File: src/rtl/angle_scheduler.sv
// Crank-angle event scheduler: interpolates engine angle between crank teeth and drives a
// timed output pulse when the interpolated angle reaches a configured start angle.
module angle_scheduler (
   input  logic        clk,
   input  logic        rst_n,
   input  logic        trigger_i,
   input  logic        synced_i,
   input  logic [15:0] eng_phase_i,
   input  logic [31:0] tooth_period_i,
   input  logic [15:0] next_tooth_length_deg_i,
   input  logic        enable_i,
   input  logic [15:0] cycle_deg_i,
   input  logic [15:0] start_deg_i,
   input  logic [31:0] duration_i,
   output logic        out_o,
   output logic [15:0] angle_now_o,
   output logic        armed_o,
   output logic        cfg_err_o,
   output logic        sync_lost_o
);

   localparam logic [1:0] StIdle   = 2'd0;
   localparam logic [1:0] StArmed  = 2'd1;
   localparam logic [1:0] StActive = 2'd2;

   logic        trig_q;

   // Interpolation state
   logic [15:0] angle_q, angle_d;
   logic [15:0] deg_in_tooth_q, deg_in_tooth_d;
   logic [31:0] sub_cnt_q, sub_cnt_d;
   logic [15:0] tooth_deg_q, tooth_deg_d;
   logic [31:0] tpd_q, tpd_d;

   // Restoring divider state
   logic        div_busy_q, div_busy_d;
   logic [5:0]  div_cnt_q, div_cnt_d;
   logic [15:0] div_rem_q, div_rem_d;
   logic [31:0] div_quo_q, div_quo_d;
   logic [15:0] div_den_q, div_den_d;

   // Event FSM state
   logic [1:0]  state_q, state_d;
   logic        out_q, out_d;
   logic [31:0] dur_cnt_q, dur_cnt_d;
   logic        hit_ok_q, hit_ok_d;
   logic        sync_lost_q, sync_lost_d;

   logic        cfg_err;
   logic [16:0] div_shift;
   logic        div_ge;
   logic [15:0] div_diff;
   logic [31:0] div_quo_nxt;
   logic        sub_last;
   logic        angle_wrap;
   logic [15:0] angle_inc;
   logic        deg_room;
   logic        hit;

   assign cfg_err = (cycle_deg_i == 16'd0) || (start_deg_i >= cycle_deg_i);

   // One quotient bit per cycle; the remainder is always below the divisor, so 16 bits hold it.
   assign div_shift   = {div_rem_q, div_quo_q[31]};
   assign div_ge      = (div_shift >= {1'b0, div_den_q});
   assign div_diff    = div_shift[15:0] - div_den_q;
   assign div_quo_nxt = {div_quo_q[30:0], div_ge};

   always_comb begin
      div_busy_d = div_busy_q;
      div_cnt_d  = div_cnt_q;
      div_rem_d  = div_rem_q;
      div_quo_d  = div_quo_q;
      div_den_d  = div_den_q;
      tpd_d      = tpd_q;
      if (!synced_i) begin
         div_busy_d = 1'b0;
         div_cnt_d  = 6'd0;
         tpd_d      = 32'd0;
      end else if (trig_q) begin
         // A new tooth aborts any divide in flight and restarts with fresh operands.
         div_busy_d = 1'b1;
         div_cnt_d  = 6'd32;
         div_rem_d  = 16'd0;
         div_quo_d  = tooth_period_i;
         div_den_d  = tooth_deg_q;
      end else if (div_busy_q) begin
         div_rem_d = div_ge ? div_diff : div_shift[15:0];
         div_quo_d = div_quo_nxt;
         div_cnt_d = div_cnt_q - 6'd1;
         if (div_cnt_q == 6'd1) begin
            div_busy_d = 1'b0;
            if (div_den_q == 16'd0) begin
               tpd_d = 32'd0;
            end else if (div_quo_nxt == 32'd0) begin
               tpd_d = 32'd1;
            end else begin
               tpd_d = div_quo_nxt;
            end
         end
      end
   end

   assign sub_last   = (sub_cnt_q >= tpd_q - 32'd1);
   assign angle_wrap = (({1'b0, angle_q} + 17'd1) >= {1'b0, cycle_deg_i});
   assign angle_inc  = angle_wrap ? 16'd0 : angle_q + 16'd1;
   // Caps interpolation at the last degree of the current tooth.
   assign deg_room   = (({1'b0, deg_in_tooth_q} + 17'd1) < {1'b0, tooth_deg_q});

   always_comb begin
      angle_d        = angle_q;
      deg_in_tooth_d = deg_in_tooth_q;
      sub_cnt_d      = sub_cnt_q;
      tooth_deg_d    = tooth_deg_q;
      if (!synced_i) begin
         deg_in_tooth_d = 16'd0;
         sub_cnt_d      = 32'd0;
         tooth_deg_d    = 16'd0;
      end else if (trig_q) begin
         angle_d        = eng_phase_i;
         deg_in_tooth_d = 16'd0;
         sub_cnt_d      = 32'd0;
         tooth_deg_d    = next_tooth_length_deg_i;
      end else if (tpd_q != 32'd0) begin
         if (sub_last) begin
            sub_cnt_d = 32'd0;
            if (deg_room) begin
               deg_in_tooth_d = deg_in_tooth_q + 16'd1;
               angle_d        = angle_inc;
            end
         end else begin
            sub_cnt_d = sub_cnt_q + 32'd1;
         end
      end
   end

   // hit_ok re-opens only once the angle has moved off start_deg, giving one event per pass.
   assign hit = (angle_q == start_deg_i) && hit_ok_q;

   always_comb begin
      state_d     = state_q;
      out_d       = out_q;
      dur_cnt_d   = dur_cnt_q;
      sync_lost_d = 1'b0;
      hit_ok_d    = (angle_q != start_deg_i) ? 1'b1 : hit_ok_q;
      if (!synced_i || !enable_i || cfg_err) begin
         state_d     = StIdle;
         out_d       = 1'b0;
         dur_cnt_d   = 32'd0;
         sync_lost_d = !synced_i && (state_q != StIdle);
      end else begin
         case (state_q)
            StIdle: begin
               state_d = StArmed;
               out_d   = 1'b0;
            end
            StArmed: begin
               out_d = 1'b0;
               if (hit) begin
                  hit_ok_d = 1'b0;
                  if (duration_i != 32'd0) begin
                     state_d   = StActive;
                     out_d     = 1'b1;
                     dur_cnt_d = duration_i;
                  end
               end
            end
            StActive: begin
               if (dur_cnt_q <= 32'd1) begin
                  state_d   = StArmed;
                  out_d     = 1'b0;
                  dur_cnt_d = 32'd0;
               end else begin
                  out_d     = 1'b1;
                  dur_cnt_d = dur_cnt_q - 32'd1;
               end
            end
            default: begin
               state_d = StIdle;
               out_d   = 1'b0;
            end
         endcase
      end
   end

   always_ff @(posedge clk or negedge rst_n) begin
      if (!rst_n) begin
         trig_q         <= 1'b0;
         angle_q        <= 16'd0;
         deg_in_tooth_q <= 16'd0;
         sub_cnt_q      <= 32'd0;
         tooth_deg_q    <= 16'd0;
         tpd_q          <= 32'd0;
         div_busy_q     <= 1'b0;
         div_cnt_q      <= 6'd0;
         div_rem_q      <= 16'd0;
         div_quo_q      <= 32'd0;
         div_den_q      <= 16'd0;
         state_q        <= StIdle;
         out_q          <= 1'b0;
         dur_cnt_q      <= 32'd0;
         hit_ok_q       <= 1'b0;
         sync_lost_q    <= 1'b0;
      end else begin
         trig_q         <= trigger_i;
         angle_q        <= angle_d;
         deg_in_tooth_q <= deg_in_tooth_d;
         sub_cnt_q      <= sub_cnt_d;
         tooth_deg_q    <= tooth_deg_d;
         tpd_q          <= tpd_d;
         div_busy_q     <= div_busy_d;
         div_cnt_q      <= div_cnt_d;
         div_rem_q      <= div_rem_d;
         div_quo_q      <= div_quo_d;
         div_den_q      <= div_den_d;
         state_q        <= state_d;
         out_q          <= out_d;
         dur_cnt_q      <= dur_cnt_d;
         hit_ok_q       <= hit_ok_d;
         sync_lost_q    <= sync_lost_d;
      end
   end

   assign out_o       = out_q;
   assign angle_now_o = angle_q;
   assign armed_o     = (state_q == StArmed);
   assign cfg_err_o   = cfg_err;
   assign sync_lost_o = sync_lost_q;

endmodule

File: config.mk
export PLATFORM = asap7
export DESIGN_NAME = angle_scheduler
export DESIGN_NICKNAME = d
export VERILOG_FILES = /design/src/rtl/angle_scheduler.sv
export SDC_FILE = /design/constraint.sdc
export NUM_CORES = 1
export LEC_CHECK = 0
export ABC_CLOCK_PERIOD_IN_PS = 490
export BUFFER_PORTS_ARGS = -buffer_cell BUFx2_ASAP7_75t_R
export CAP_MARGIN = 10
export CORE_MARGIN = 1.5
export CORE_UTILIZATION = 50
export CORNER = BC
export CTS_CLUSTER_SIZE = 40
export DETAILED_ROUTE_END_ITERATION = 8
export GPL_ROUTABILITY_DRIVEN = 0
export GPL_TIMING_DRIVEN = 0
export PLACE_DENSITY = 0.74
export SLEW_MARGIN = 25
export SYNTH_ARGS = -nofsm -noshare
export SYNTH_HDL_FRONTEND = slang
export SYNTH_SLANG_ARGS = --single-unit
File: constraint.sdc
# times in ps, capacitances in fF
create_clock -name clk -period 490 [get_ports clk]
set_clock_uncertainty 10 [all_clocks]
set_input_delay 0 -clock clk [delete_from_list [all_inputs] [get_ports clk]]
set_output_delay 0 -clock clk [all_outputs]
set_load 1 [all_outputs]
Yosys cells after proc, flatten, opt, wreduce, memory -nomap -nowiden
Index checks and enable logic that the tools add are counted.

Word-level logic and storage cells: 127. Latch bits: 0. Bits in writable memories: 0. ROM bits: 0. Bits of input ports: 133. Output and inout bits: 20. Memories kept: 0. Bits in registers: 221.

Add/subtract/negate cells: 9. Shifts and indexed selects: 0. Divide/modulo/power cells: 0. Reductions and logical operators: 26. Bitwise logic cells: 0. Magnitude comparators: 6. Eq/ne operators: 16. Multipliers: 0. Mux-type cells: 54.

Operators by type and width (count): $mux 32 (16); $mux 16 (15); $pmux 32 s2 (1); $reduce_bool 32->1 (2); $sub 32x1->32 const B (2); $add 16x1->17 const B (2); $ge 17x16->1 (2); $add 16x1->16 const B (2); $add 32x1->32 const B (1); $ge 32x32->1 (1); $le 32x1->1 const B (1); $logic_not 16->1 (2); $logic_not 32->1 (1); $mux 6 (3); $ne 3x1->1 const B (6); $lt 17x16->1 (1); $eq 16x16->1 (1); $ge 16x16->1 (1); $ne 16x16->1 (1); $sub 16x16->16 (1); $mux 1 (13); $reduce_and 3->1 (4); $reduce_bool 2->1 (5); $mux 2 (4); other kinds (16) (23).

Longest topological paths before layout
Gate-level depths: netlist of the first run.

Depth after elaboration: 8. Gate-level depth with buffers: 16. Depth with buffers taken out: 14.

Least setup slack after synthesis of the first run
Ideal clock, no wire load.

Kind: reg-to-reg. Start: reg deg_in_tooth_q[6]. End: reg angle_q[12] (netlist: angle_now_o[12]). Data arrival time: 359.6 ps. Required time: 464.5 ps. Setup slack: 104.9 ps. Buffers on the path: 3. Library setup time: 15.5 ps. Cell stages (with the launch flop): 15. Period minus slack after synthesis: 385.1 ps. Cell sequence: DFFASRHQNx1 OR3x1 BUFx2 OR4x1 OR3x2 NAND3x1 AOI221x1 OA211x2 OR3x1 OR2x2 OA211x2 BUFx6f OR2x2 BUFx6f OAI22x1.

Word-level cells in the longest chain between the ends: 4.

RTL lines: from (decl) (RTL line 30) `logic [15:0] deg_in_tooth_q, deg_in_tooth_d;`; from (signal assigned) (RTL line 206) `deg_in_tooth_q <= deg_in_tooth_d;`; $add 16x1->17 (RTL line 107) `assign deg_room = (({1'b0, deg_in_tooth_q} + 17'd1) < {1'b0, tooth_deg_q});`; $lt 17x16->1 (RTL line 107); $reduce_bool 2->1 (no source line); $reduce_and 4->1 (no source line); to (signal assigned) (RTL line 205) `angle_q <= angle_d;`; to (decl) (RTL line 29) `logic [15:0] angle_q, angle_d;`.

Every way passes these cells. A chain may end at the register's enable or synchronous reset.

Worst setup path after layout of the first run
Start: reg tpd_q[1]. End: reg angle_q[6] (netlist: angle_now_o[6]).

Word-level cells in the longest chain between the ends: 4. Elaborated cells on any way between the ends: 6. Those cells by class: add/sub (1); order compare (1); reduce/logical (4).

RTL lines: from (decl) (RTL line 33) `logic [31:0] tpd_q, tpd_d;`; from (signal assigned) (RTL line 209) `tpd_q <= tpd_d;`; $sub 32x1->32 (RTL line 103) `assign sub_last = (sub_cnt_q >= tpd_q - 32'd1);`; $ge 32x32->1 (RTL line 103); $reduce_bool 2->1 (no source line); $reduce_and 4->1 (no source line) (*).

Mark *: on every way between the ends. The rest lies on a longest branch, timed or not.

==> results of run 1 <==
[cell usage in the layout (no fill, tap or decap), types with 5 or more instances in the layout]
cell type | synthesis | routed
OAI21x1 | 34 | 34
INVx1 | 184 | 184
OA22x2 | 9 | 9
AO32x1 | 46 | 46
BUFx2 | 97 | 723
OA31x2 | 5 | 5
NAND2x1 | 159 | 159
MAJx2 | 15 | 15
AND5x1 | 19 | 19
OR2x2 | 31 | 31
BUFx3 | 14 | 14
AOI21x1 | 22 | 22
NAND3x1 | 6 | 6
AND4x1 | 42 | 42
BUFx16f | 0 | 15
BUFx6f | 4 | 5
AOI22x1 | 8 | 8
XNOR2x2 | 101 | 101
OA21x2 | 135 | 135
NOR2x1 | 29 | 29
OAI22x1 | 42 | 42
AOI211x1 | 9 | 9
AO211x2 | 5 | 5
XOR2x2 | 20 | 20
OR4x1 | 27 | 27
TIEHIx1 | 1 | 221
AO221x1 | 39 | 39
OR5x1 | 16 | 16
AO22x1 | 37 | 37
OR3x1 | 72 | 72
AND3x1 | 99 | 99
DFFASRHQNx1 | 221 | 221
AO31x2 | 6 | 6
AO21x1 | 103 | 103
AND2x2 | 91 | 91
OA211x2 | 38 | 38
[flip-flops by register name, summed over array words and instances (netlist names), 6 cells and up]
| signal | flops |
|---|---|
| div_den_q | 16 |
| angle_now_o | 16 |
| sub_cnt_q | 32 |
| tpd_q | 32 |
| dur_cnt_q | 32 |
| div_rem_q | 16 |
| tooth_deg_q | 16 |
| div_cnt_q | 6 |
| div_quo_q | 32 |
| deg_in_tooth_q | 16 |
[worst paths after layout]
| check | slack, ps | cells after the start | endpoint |
|---|---|---|---|
| max reg2reg | 41 | 13 | angle_now_o[6]$_DFFE_PN0P_ |
| max | 41 | 13 | angle_now_o[6]$_DFFE_PN0P_ |
| min | 3 | 7 | angle_now_o[1]$_DFFE_PN0P_ |
| min in group asynchronous | 14 | 8 | dur_cnt_q[22]$_DFFE_PN0P_ |
| max in group asynchronous | 338 | 9 | deg_in_tooth_q[15]$_DFFE_PN0P_ |
| min reg2reg | 33 | 1 | tpd_q[4]$_DFFE_PN0P_ |
[through the flow]
step	instances	worst slack (ps)
final	2841	41.3
after global routing	2841	31.7
after CTS	2841	48.6
after detailed placement	2344	60.7
after global placement	2341	63.4
after floorplan	2027	105
[kinds of logic after synthesis]
logic type,synth area share
buf+inv,0.0700
compound gates,0.267
flops,0.344
fa+ha+maj,0.00892
simple gates,0.229
other cells,0.000180
xor+xnor,0.0804
[report_power, final]
part	internal, mW	total, mW	leakage, nW	switching [mW]
registers	0.512	0.583	23.7	0.0701
logic	0.377	0.686	147	0.309
clock network	0.286	0.544	5.23	0.258
total	1.18	1.81	176	0.638
[metal layers]
metal / up-vias / track usage
M1: 7979 / -
M2: 11908 / 0.282
M3: 1746 / 0.272
M4: 217 / 0.0228
M5: 2 / 0.0237
M6: 2 / 0
M7: - / 0
[worst max-delay path, delay by kind of cell, from the launching register on]
family	cells	cell delay [ps]
simple gates	7	203
compound gates	3	102
flops	1	60
xor+xnor	1	20
buf+inv	2	33
[cell type report]
class / instances / area, sq um / area share
multi-input combinational: 1285 / 143 / 0.460
sequential: 221 / 83.8 / 0.270
timing repair buffer: 628 / 46.6 / 0.150
tie: 221 / 9.67 / 0.0312
buffer: 116 / 9.00 / 0.0290
inverter: 184 / 8.05 / 0.0260
clock buffer: 19 / 4.93 / 0.0159
tap: 162 / 4.72 / 0.0152
clock inverter: 5 / 0.496 / 0.00160
==> run_results.csv, run 1 <==
group,metric,value,unit
global_routing,grt_pass1_vias,19955,
synthesis,synthArstFlopShare,1.00,
placed_design,hpwl,4620,microns
synthesis,synth.distinct_cells,48,
route,drt_first_iter_violations,529,
pwr,peakVddDrop,6.07,mV
clock_tree,cts_buffer_depth,3,
synthesis,yosys_warnings,1,
die,ioPinCount,153,
sta,hold_viol_final,0,
sta,slew_violations,0,
worst_setup_path,cp_slowest_stage_delay,60,ps
synthesis,netlist_area,243,sq um
route,drc_errors,0,
cells_and_area,area_delta_synth_final,27.3,%
global_routing,grt_overflow,0,
die,die_area,628,sq um
sta,tightestPinTransition,174,ps
clock_tree,cts_resized,0,
route,first_pass_iters,4,
sta,rsz0062_at_grt,"false",
worst_setup_path,crit_slowest_cell,"DFFASRHQNx1",
route,wl_m2,2160,microns
synthesis,synth_cells,1807,
cells_and_area,fillers,2350,
cells_and_area,post-route-cell-area,310,sq um
pwr,leakage,176,nW
cells_and_area,fin_util,0.643,
synthesis,yosysMostFrequentCell,"DFFASRHQNx1",
die,die_w,25.1,microns
clock_tree,cts_max_level,1,
worst_setup_path,crit_path_max_fanout,10,
worst_setup_path,setup.worst_path.start,"tpd_q[1]$_DFFE_PN0P_",
route,viasPerCell,7.69,
synthesis,dominantRegCellSynth,"DFFASRHQNx1",
clock_tree,clk_pin_slew,15,ps
clock_tree,clk_latency,64,ps
synthesis,yosys.area.top_type,"DFFASRHQNx1",
clock_tree,hold_buffers,473,
worst_setup_path,crit_path_end_kind,"flop",
global_routing,grt_pass1_wl,10200,microns
route,antenna_left,0,
route,wirelength,6640,microns
route,wl_per_cell,2.34,microns
sta,fin_hold_ws,3.45,ps
synthesis,synth_top_area_frac,0.344,
synthesis,syn_area_per_cell,0.135,sq um
cells_and_area,drive_above_1_share,0.461,
clock_tree,cts-root-buf,"BUFx8",
clock_tree,cts_tree,"built",
worst_setup_path,worstPathArrival,488,ps
worst_setup_path,crit_path_cell_trace,"AND4x1 -> AND4x2 -> BUFx6f -> AND5x2 -> XNOR2x1 -> NOR2x1 -> OR4x1 -> OR3x1 -> OR2x2 -> OAI21x1 -> OA211x2 -> AO221x1 -> BUFx2",
cells_and_area,nets,2806,
placed_design,port_buffers,152,
die,die_h,25.1,microns
pwr,power,1.81,mW
sta,min_period_over_period,0.916,
flow_run,drv_cap,0,
die,row_count,81,
min_path,min_path_type,"in2reg",
sta,relSlewSlack,0.457,
global_routing,track_usage,0.124,
clock_tree,cts_made_buffers,15,
global_routing,grt_max_degree,79,
cells_and_area,antenna_cells,0,
sta,setup_tns,0,ps
clock_tree,cts_setup_buffers,0,
route,m3_length,3450,microns
die,start_util,0.505,
synthesis,synth_seq_cells,221,
clock_tree,clock_sinks,221,
sta,max_freq,2.23,GHz
route,via_count,21854,
route,dr_wl_m4,802,microns
worst_setup_path,critical_path_class,"reg2reg",
worst_setup_path,cp-start-kind,"flop",
worst_setup_path,crit_required,529,ps
sta,setup_viol,0,
synthesis,ys_seq_area_frac,0.344,
sta,timing.final.crit_period,449,ps
pwr,p_per_area,5850,nW/um^2
placed_design,post_dp_cell_area,270,sq um
die,core-area,482,sq um
min_path,hold_start,"eng_phase_i[1]",
status,run_status,"finished, final reports clean",
worst_setup_path,timing.rr.start,"tpd_q[1]$_DFFE_PN0P_",
synthesis,synth_common_cells,"221 x DFFASRHQNx1, 184 x INVx1, 159 x NAND2x1, 135 x OA21x2, 103 x AO21x1",
synthesis,synth.top_cells.by_area,"DFFASRHQNx1 34%, XNOR2x2 6.7%, NAND2x1 5.7%",
No activity file was read; power rests on OpenSTA's default activity.
==> run 2, diff against run 1 <==
==> config.mk (replaced) <==
export PLATFORM = asap7
export DESIGN_NAME = angle_scheduler
export DESIGN_NICKNAME = d
export VERILOG_FILES = /design/src/rtl/angle_scheduler.sv
export SDC_FILE = /design/constraint.sdc
export NUM_CORES = 1
export LEC_CHECK = 0
export ABC_CLOCK_PERIOD_IN_PS = 483
export CAP_MARGIN = 10
export CORE_MARGIN = 1.5
export CORE_UTILIZATION = 50
export CORNER = BC
export CTS_CLUSTER_SIZE = 40
export DETAILED_ROUTE_END_ITERATION = 8
export DONT_BUFFER_PORTS = 1
export GPL_ROUTABILITY_DRIVEN = 0
export GPL_TIMING_DRIVEN = 0
export PLACE_DENSITY = 0.72
export SLEW_MARGIN = 25
export SYNTH_ARGS = -nofsm -noshare
export SYNTH_HDL_FRONTEND = slang
export SYNTH_SLANG_ARGS = --single-unit
==> constraint.sdc (replaced) <==
# times in ps, capacitances in fF
create_clock -name clk -period 483 [get_ports clk]
set_clock_uncertainty 10 [all_clocks]
set_input_delay 0 -clock clk [delete_from_list [all_inputs] [get_ports clk]]
set_output_delay 0 -clock clk [all_outputs]
set_load 1 [all_outputs]
==> run 2 against run 1 <==
Effect of this change: core utilization is 0.66 points lower; via count is 1.0% higher; cell area down 1.0%; register-to-register slack worse by 26 ps; critical path type unchanged; hold slack worse by 2.0 ps; sequential cell count stayed put; fmax fell by 4.0%.
==> run_results.csv, run 2 (synthesis gave the netlist of run 1 again) <==
group,metric,value,unit
status,run_status,"finished, final reports clean",
pwr,power,1.84,mW
die,start_util,0.505,
clock_tree,cts_max_level,1,
worst_setup_path,crit_family,"simple AND/OR/NAND/NOR gates",
clock_tree,clock_sinks,221,
die,core-area,482,sq um
worst_setup_path,crit_path_max_fanout,10,
route,antenna_left,0,
die,die_h,25.1,microns
worst_setup_path,cp-start-kind,"flop",
placed_design,port_buffers,0,
route,drc_errors,0,
worst_setup_path,worstPathArrival,507,ps
sta,tightestPinTransition,160,ps
worst_setup_path,cp_slowest_stage_delay,61,ps
clock_tree,cts-root-buf,"BUFx8",
die,row_count,81,
placed_design,hpwl,4470,microns
worst_setup_path,crit_required,523,ps
worst_setup_path,reg2reg_slack,16,ps
sta,slew_violations,0,
cells_and_area,antenna_cells,0,
cells_and_area,layout_commonest_cell,"BUFx2",
worst_setup_path,path_depth,14,
clock_tree,cts_made_buffers,15,
sta,timing.final.crit_period,467,ps
cells_and_area,drive_above_1_share,0.451,
clock_tree,cts_setup_buffers,0,
die,die_area,628,sq um
clock_tree,cts_buffer_depth,3,
worst_setup_path,crit_path_cell_trace,"AND4x1 -> AND4x2 -> BUFx6f -> AND5x2 -> XNOR2x1 -> NOR2x1 -> OR4x1 -> OR3x1 -> OR2x2 -> OAI21x1 -> OA211x2 -> AO221x1 -> BUFx2 -> BUFx2",
route,viasPerCell,7.91,
worst_setup_path,reg2reg_depth,14,
sta,setup_viol,0,
sta,min_period_over_period,0.967,
pwr,peakVddDrop,6.42,mV
route,drt_first_iter_violations,783,
sta,max_freq,2.14,GHz
sta,setup_tns,0,ps
global_routing,track_usage,0.119,
clock_tree,clk_pin_slew,13,ps
route,wl_per_cell,2.43,microns
worst_setup_path,critical_path_class,"reg2reg",
die,ioPinCount,153,
global_routing,grt_max_degree,121,
route,dr_wl_m4,852,microns
worst_setup_path,crit_path_end,"angle_now_o[8]$_DFFE_PN0P_",
pwr,leakage,175,nW
worst_setup_path,timing.rr.start,"tpd_q[1]$_DFFE_PN0P_",
route,wirelength,6800,microns
sta,relSlewSlack,0.501,
route,via_count,22081,
sta,hold_viol_final,0,
min_path,min_path_type,"in2reg",
route,m3_length,3430,microns
route,first_pass_iters,7,
clock_tree,clk_latency,66,ps
cells_and_area,area_delta_synth_final,26.0,%
clock_tree,cts_tree,"built",
route,wl_m2,2170,microns
cells_and_area,nets,2755,
worst_setup_path,setup.worst_path.start,"tpd_q[1]$_DFFE_PN0P_",
global_routing,grt_pass1_wl,9820,microns
worst_setup_path,r2r_end,"angle_now_o[8]$_DFFE_PN0P_",
worst_setup_path,crit_path_end_kind,"flop",
sta,rsz0062_at_grt,"false",
worst_setup_path,crit_slowest_cell,"DFFASRHQNx1",
global_routing,grt_overflow,0,
global_routing,grt_pass1_vias,19021,
worst_setup_path,timing.critical_path.mode_cell,"BUFx2",
worst_setup_path,timing.critical_path.buf_inv,3,
cells_and_area,final_cell_mix,"673 x BUFx2, 221 x DFFASRHQNx1, 221 x TIEHIx1",
die,die_w,25.1,microns
flow_run,drv_cap,0,
pwr,p_per_area,5990,nW/um^2
==> run 2: changes by cell type in the layout (fill, tap and decap cells not counted) <==
cell and change:
BUFx12 -1, BUFx2 -50, BUFx6f -1, BUFx8 +4, CKINVDCx5p33 +1, INVx3 +1
INVx5 -4, INVx8 +1
==> run 2: power breakdown <==
group | switching, mW | internal [mW]
Sequential | 0.0723 | 0.520
Clock | 0.267 | 0.293
Combinational | 0.310 | 0.375
==> run 2: tightest hold or removal path, cell delays in order <==
cell	delay, ps
BUFx2	10
BUFx2	13
BUFx2	13
AO32x1	13
BUFx2	12
AO22x1	14
BUFx2	12
==> run 2: area by class of cell <==
class                   instances  area [sq um]
fillers                      2186           175
multi-input cells            1285           143
flip-flops and latches        221          83.8
repair buffers                577          43.1
tie cells                     221          9.67
plain buffers                 116          9.00
inverters                     184          8.05
clock buffers                  22          5.09
well taps                     162          4.72
clock inverters                 4         0.627
==> run 2: repair_timing <==
action                                  4_1_cts  5_1_grt
hold buffers                                444      130
endpoints found under the hold margin       401       62
endpoints found under the setup margin        0        0
==> run 2: how the worst min path moves through the flow <==
| stage | startpoint | to | slack, ps | cells after the start |
|---|---|---|---|---|
| floorplan | rst_n | angle_now_o[0]$_DFFE_PN0P_ | -27 | 0 |
| global placement | trigger_i | trig_q$_DFF_PN0_ | -20 | 0 |
| detailed placement | trigger_i | trig_q$_DFF_PN0_ | -20 | 0 |
| CTS | trigger_i | trig_q$_DFF_PN0_ | -54 | 3 |
| global route | duration_i[24] | dur_cnt_q[24]$_DFFE_PN0P_ | -0.09 | 7 |
| finish | duration_i[14] | dur_cnt_q[14]$_DFFE_PN0P_ | 1 | 7 |
==> run 2: routing by layer <==
metal / vias to the layer above / global-route usage / share of wire
M1: 7879 / - / -
M5: 6 / 0.0279 / 0.050
M4: 292 / 0.0241 / 0.13
M7: - / 0 / 0
M6: 2 / 0 / 0.00029
M3: 2001 / 0.252 / 0.50
M2: 11901 / 0.278 / 0.32
==> run 2: metrics by stage <==
step | worst slack (ps) | cell area [sq um] | cells | hold WS, ps | utilization
after floorplan | 97.9 | 253 | 2027 | -26.9 | -
after global placement | 54.4 | 258 | 2189 | -19.7 | 0.535
after detailed placement | 53.2 | 258 | 2189 | -19.7 | 0.535
after CTS | 25.0 | 296 | 2659 | -53.9 | 0.615
after global routing | 13.9 | 307 | 2792 | -0.0875 | 0.636
final | 15.7 | 307 | 2792 | 1.41 | 0.636
==> run 3, diff against run 2 <==
--- a/config.mk
+++ b/config.mk
@@ -5,7 +5,7 @@
 export SDC_FILE = /design/constraint.sdc
 export NUM_CORES = 1
 export LEC_CHECK = 0
-export ABC_CLOCK_PERIOD_IN_PS = 483
+export ABC_CLOCK_PERIOD_IN_PS = 535
 export CAP_MARGIN = 10
 export CORE_MARGIN = 1.5
 export CORE_UTILIZATION = 50
==> constraint.sdc (replaced) <==
# times in ps, capacitances in fF
create_clock -name clk -period 535 [get_ports clk]
set_clock_uncertainty 10 [all_clocks]
set_input_delay 0 -clock clk [delete_from_list [all_inputs] [get_ports clk]]
set_output_delay 0 -clock clk [all_outputs]
set_load 1 [all_outputs]
==> run 3 against run 2 <==
Effect of this change: die area stayed put; sequential share of layout area stayed put; clock power is 9.8% lower; first-iteration DRC count is 15% lower; non-clock buffer count stayed put; fmax is 3.0% lower; register-to-register slack better by 38 ps; final cell count stayed put; hold slack better by 0.26 ps; largest cell class unchanged; largest power group unchanged.
==> run_results.csv, run 3 (synthesis gave the netlist of run 1 again) <==
group,metric,value,unit
cells_and_area,fin_util,0.636,
cells_and_area,fillers,2181,
clock_tree,clk_latency,67,ps
sta,timing.final.crit_period,482,ps
route,wl_per_cell,2.44,microns
cells_and_area,drive_above_1_share,0.451,
sta,relSlewSlack,0.528,
worst_setup_path,crit_path_end_kind,"flop",
cells_and_area,multi_input_comb_area,143,sq um
worst_setup_path,crit_path_max_fanout,10,
sta,min_period_over_period,0.900,
cells_and_area,area_delta_synth_final,26.0,%
sta,fin_ws,53.3,ps
sta,setup_viol,0,
sta,tightestPinTransition,151,ps
route,dr_wl_m4,844,microns
global_routing,grt_overflow,0,
worst_setup_path,reg2reg_depth,15,
cells_and_area,final_cell_mix,"673 x BUFx2, 221 x DFFASRHQNx1, 221 x TIEHIx1",
min_path,hold_start,"tooth_period_i[20]",
flow_run,drv_cap,0,
die,row_count,81,
clock_tree,clock_sinks,221,
worst_setup_path,critical_path_class,"reg2reg",
die,die_h,25.1,microns
worst_setup_path,cp-start-kind,"flop",
route,m3_length,3450,microns
sta,setup_tns,0,ps
pwr,power,1.66,mW
placed_design,hpwl,4470,microns
pwr,p_per_area,5410,nW/um^2
worst_setup_path,r2r_end,"angle_now_o[1]$_DFFE_PN0P_",
clock_tree,cts_tree,"built",
status,run_status,"finished, final reports clean",
placed_design,preCtsSetupSlack,105,ps
route,wl_m2,2170,microns
clock_tree,cts_buffer_depth,3,
min_path,min_path_type,"in2reg",
clock_tree,clk_pin_slew,14,ps
route,drc_errors,0,
route,wirelength,6800,microns
route,viasPerCell,7.91,
die,ioPinCount,153,
route,via_count,22094,
global_routing,grt_pass1_vias,19039,
sta,hold_viol_final,0,
die,die_area,628,sq um
worst_setup_path,worstPathArrival,530,ps
worst_setup_path,crit_required,584,ps
worst_setup_path,reg2reg_slack,53,ps
die,start_util,0.505,
sta,max_freq,2.08,GHz
cells_and_area,seq_area,83.8,sq um
worst_setup_path,timing.rr.start,"tpd_q[1]$_DFFE_PN0P_",
cells_and_area,nets,2755,
min_path,worstHoldEndpoint,"div_quo_q[20]$_DFFE_PN0P_",
global_routing,track_usage,0.119,
route,first_pass_iters,4,
route,drt_first_iter_violations,666,
die,core-area,482,sq um
sta,slew_violations,0,
route,antenna_left,0,
global_routing,grt_pass1_wl,9830,microns
clock_tree,cts_max_level,1,
pwr,leakage,175,nW
pwr,peakVddDrop,5.82,mV
cells_and_area,layout_commonest_cell,"BUFx2",
cells_and_area,antenna_cells,0,
sta,rsz0062_at_grt,"false",
min_path,holdPathStages,7,
clock_tree,cts_made_buffers,15,
clock_tree,cts-root-buf,"BUFx8",
placed_design,port_buffers,0,
global_routing,grt_max_degree,121,
die,die_w,25.1,microns
-- run 3: worst max-delay path by stage --
stage	from	end	slack, ps	cells past startpoint
3_3_place_gp	tpd_q[1]$_DFFE_PN0P_	sub_cnt_q[19]$_DFFE_PN0P_	106	14
5_1_grt	tpd_q[1]$_DFFE_PN0P_	angle_now_o[1]$_DFFE_PN0P_	51	16
3_5_place_dp	tpd_q[1]$_DFFE_PN0P_	angle_now_o[6]$_DFFE_PN0P_	105	12
2_1_floorplan	deg_in_tooth_q[6]$_DFFE_PN0P_	angle_now_o[12]$_DFFE_PN0P_	150	14
4_1_cts	tpd_q[1]$_DFFE_PN0P_	angle_now_o[1]$_DFFE_PN0P_	63	15
6_report	tpd_q[1]$_DFFE_PN0P_	angle_now_o[1]$_DFFE_PN0P_	53	15
-- run 3: what timing repair did --
action | CTS | global route
setup buffers | 0 | 0
endpoints found under the hold margin | 401 | 61
hold buffers | 446 | 128
-- run 3: worst max-delay path, cell delays in order, from the launching register on --
cell	delay (ps)
DFFASRHQNx1	60
AND4x1	43
AND4x2	40
BUFx6f	20
AND3x1	27
NOR3x1	15
OR4x1	25
AO32x1	27
OR3x1	23
OAI21x1	22
OAI21x1	35
OA211x2	45
AO222x2	32
BUFx2	14
BUFx2	13
BUFx2	13
-- run 3: metrics by stage --
step	instances	cell area, sq um	hold WS [ps]
after floorplan	2027	253	-26.9
after global placement	2189	258	-19.7
after detailed placement	2189	258	-19.7
after CTS	2661	296	-53.9
after global routing	2792	307	-0.0875
final	2792	307	1.67
-- run 3: power breakdown --
group	switching (mW)	total (mW)	internal [mW]	leakage, nW
combinational	0.281	0.620	0.339	146
clock	0.241	0.505	0.265	5.23
sequential	0.0652	0.534	0.469	23.7
-- run 3: area by class of cell --
class | count | area share
Clock inverter | 4 | 0.00204
Multi-Input combinational cell | 1285 | 0.465
Timing Repair Buffer | 577 | 0.141
Inverter | 184 | 0.0262
Sequential cell | 221 | 0.273
Clock buffer | 22 | 0.0166
Buffer | 116 | 0.0293
Tap cell | 162 | 0.0154
Tie cell | 221 | 0.0315
-- run 3: routing by layer --
layer	track usage	vias to the layer above	part of all wire
M7	0	-	0
M3	0.253	2004	0.51
M6	0	0	0.00044
M5	0.0279	6	0.048
M2	0.278	11918	0.32
M4	0.0241	287	0.12
M1	-	7879	-
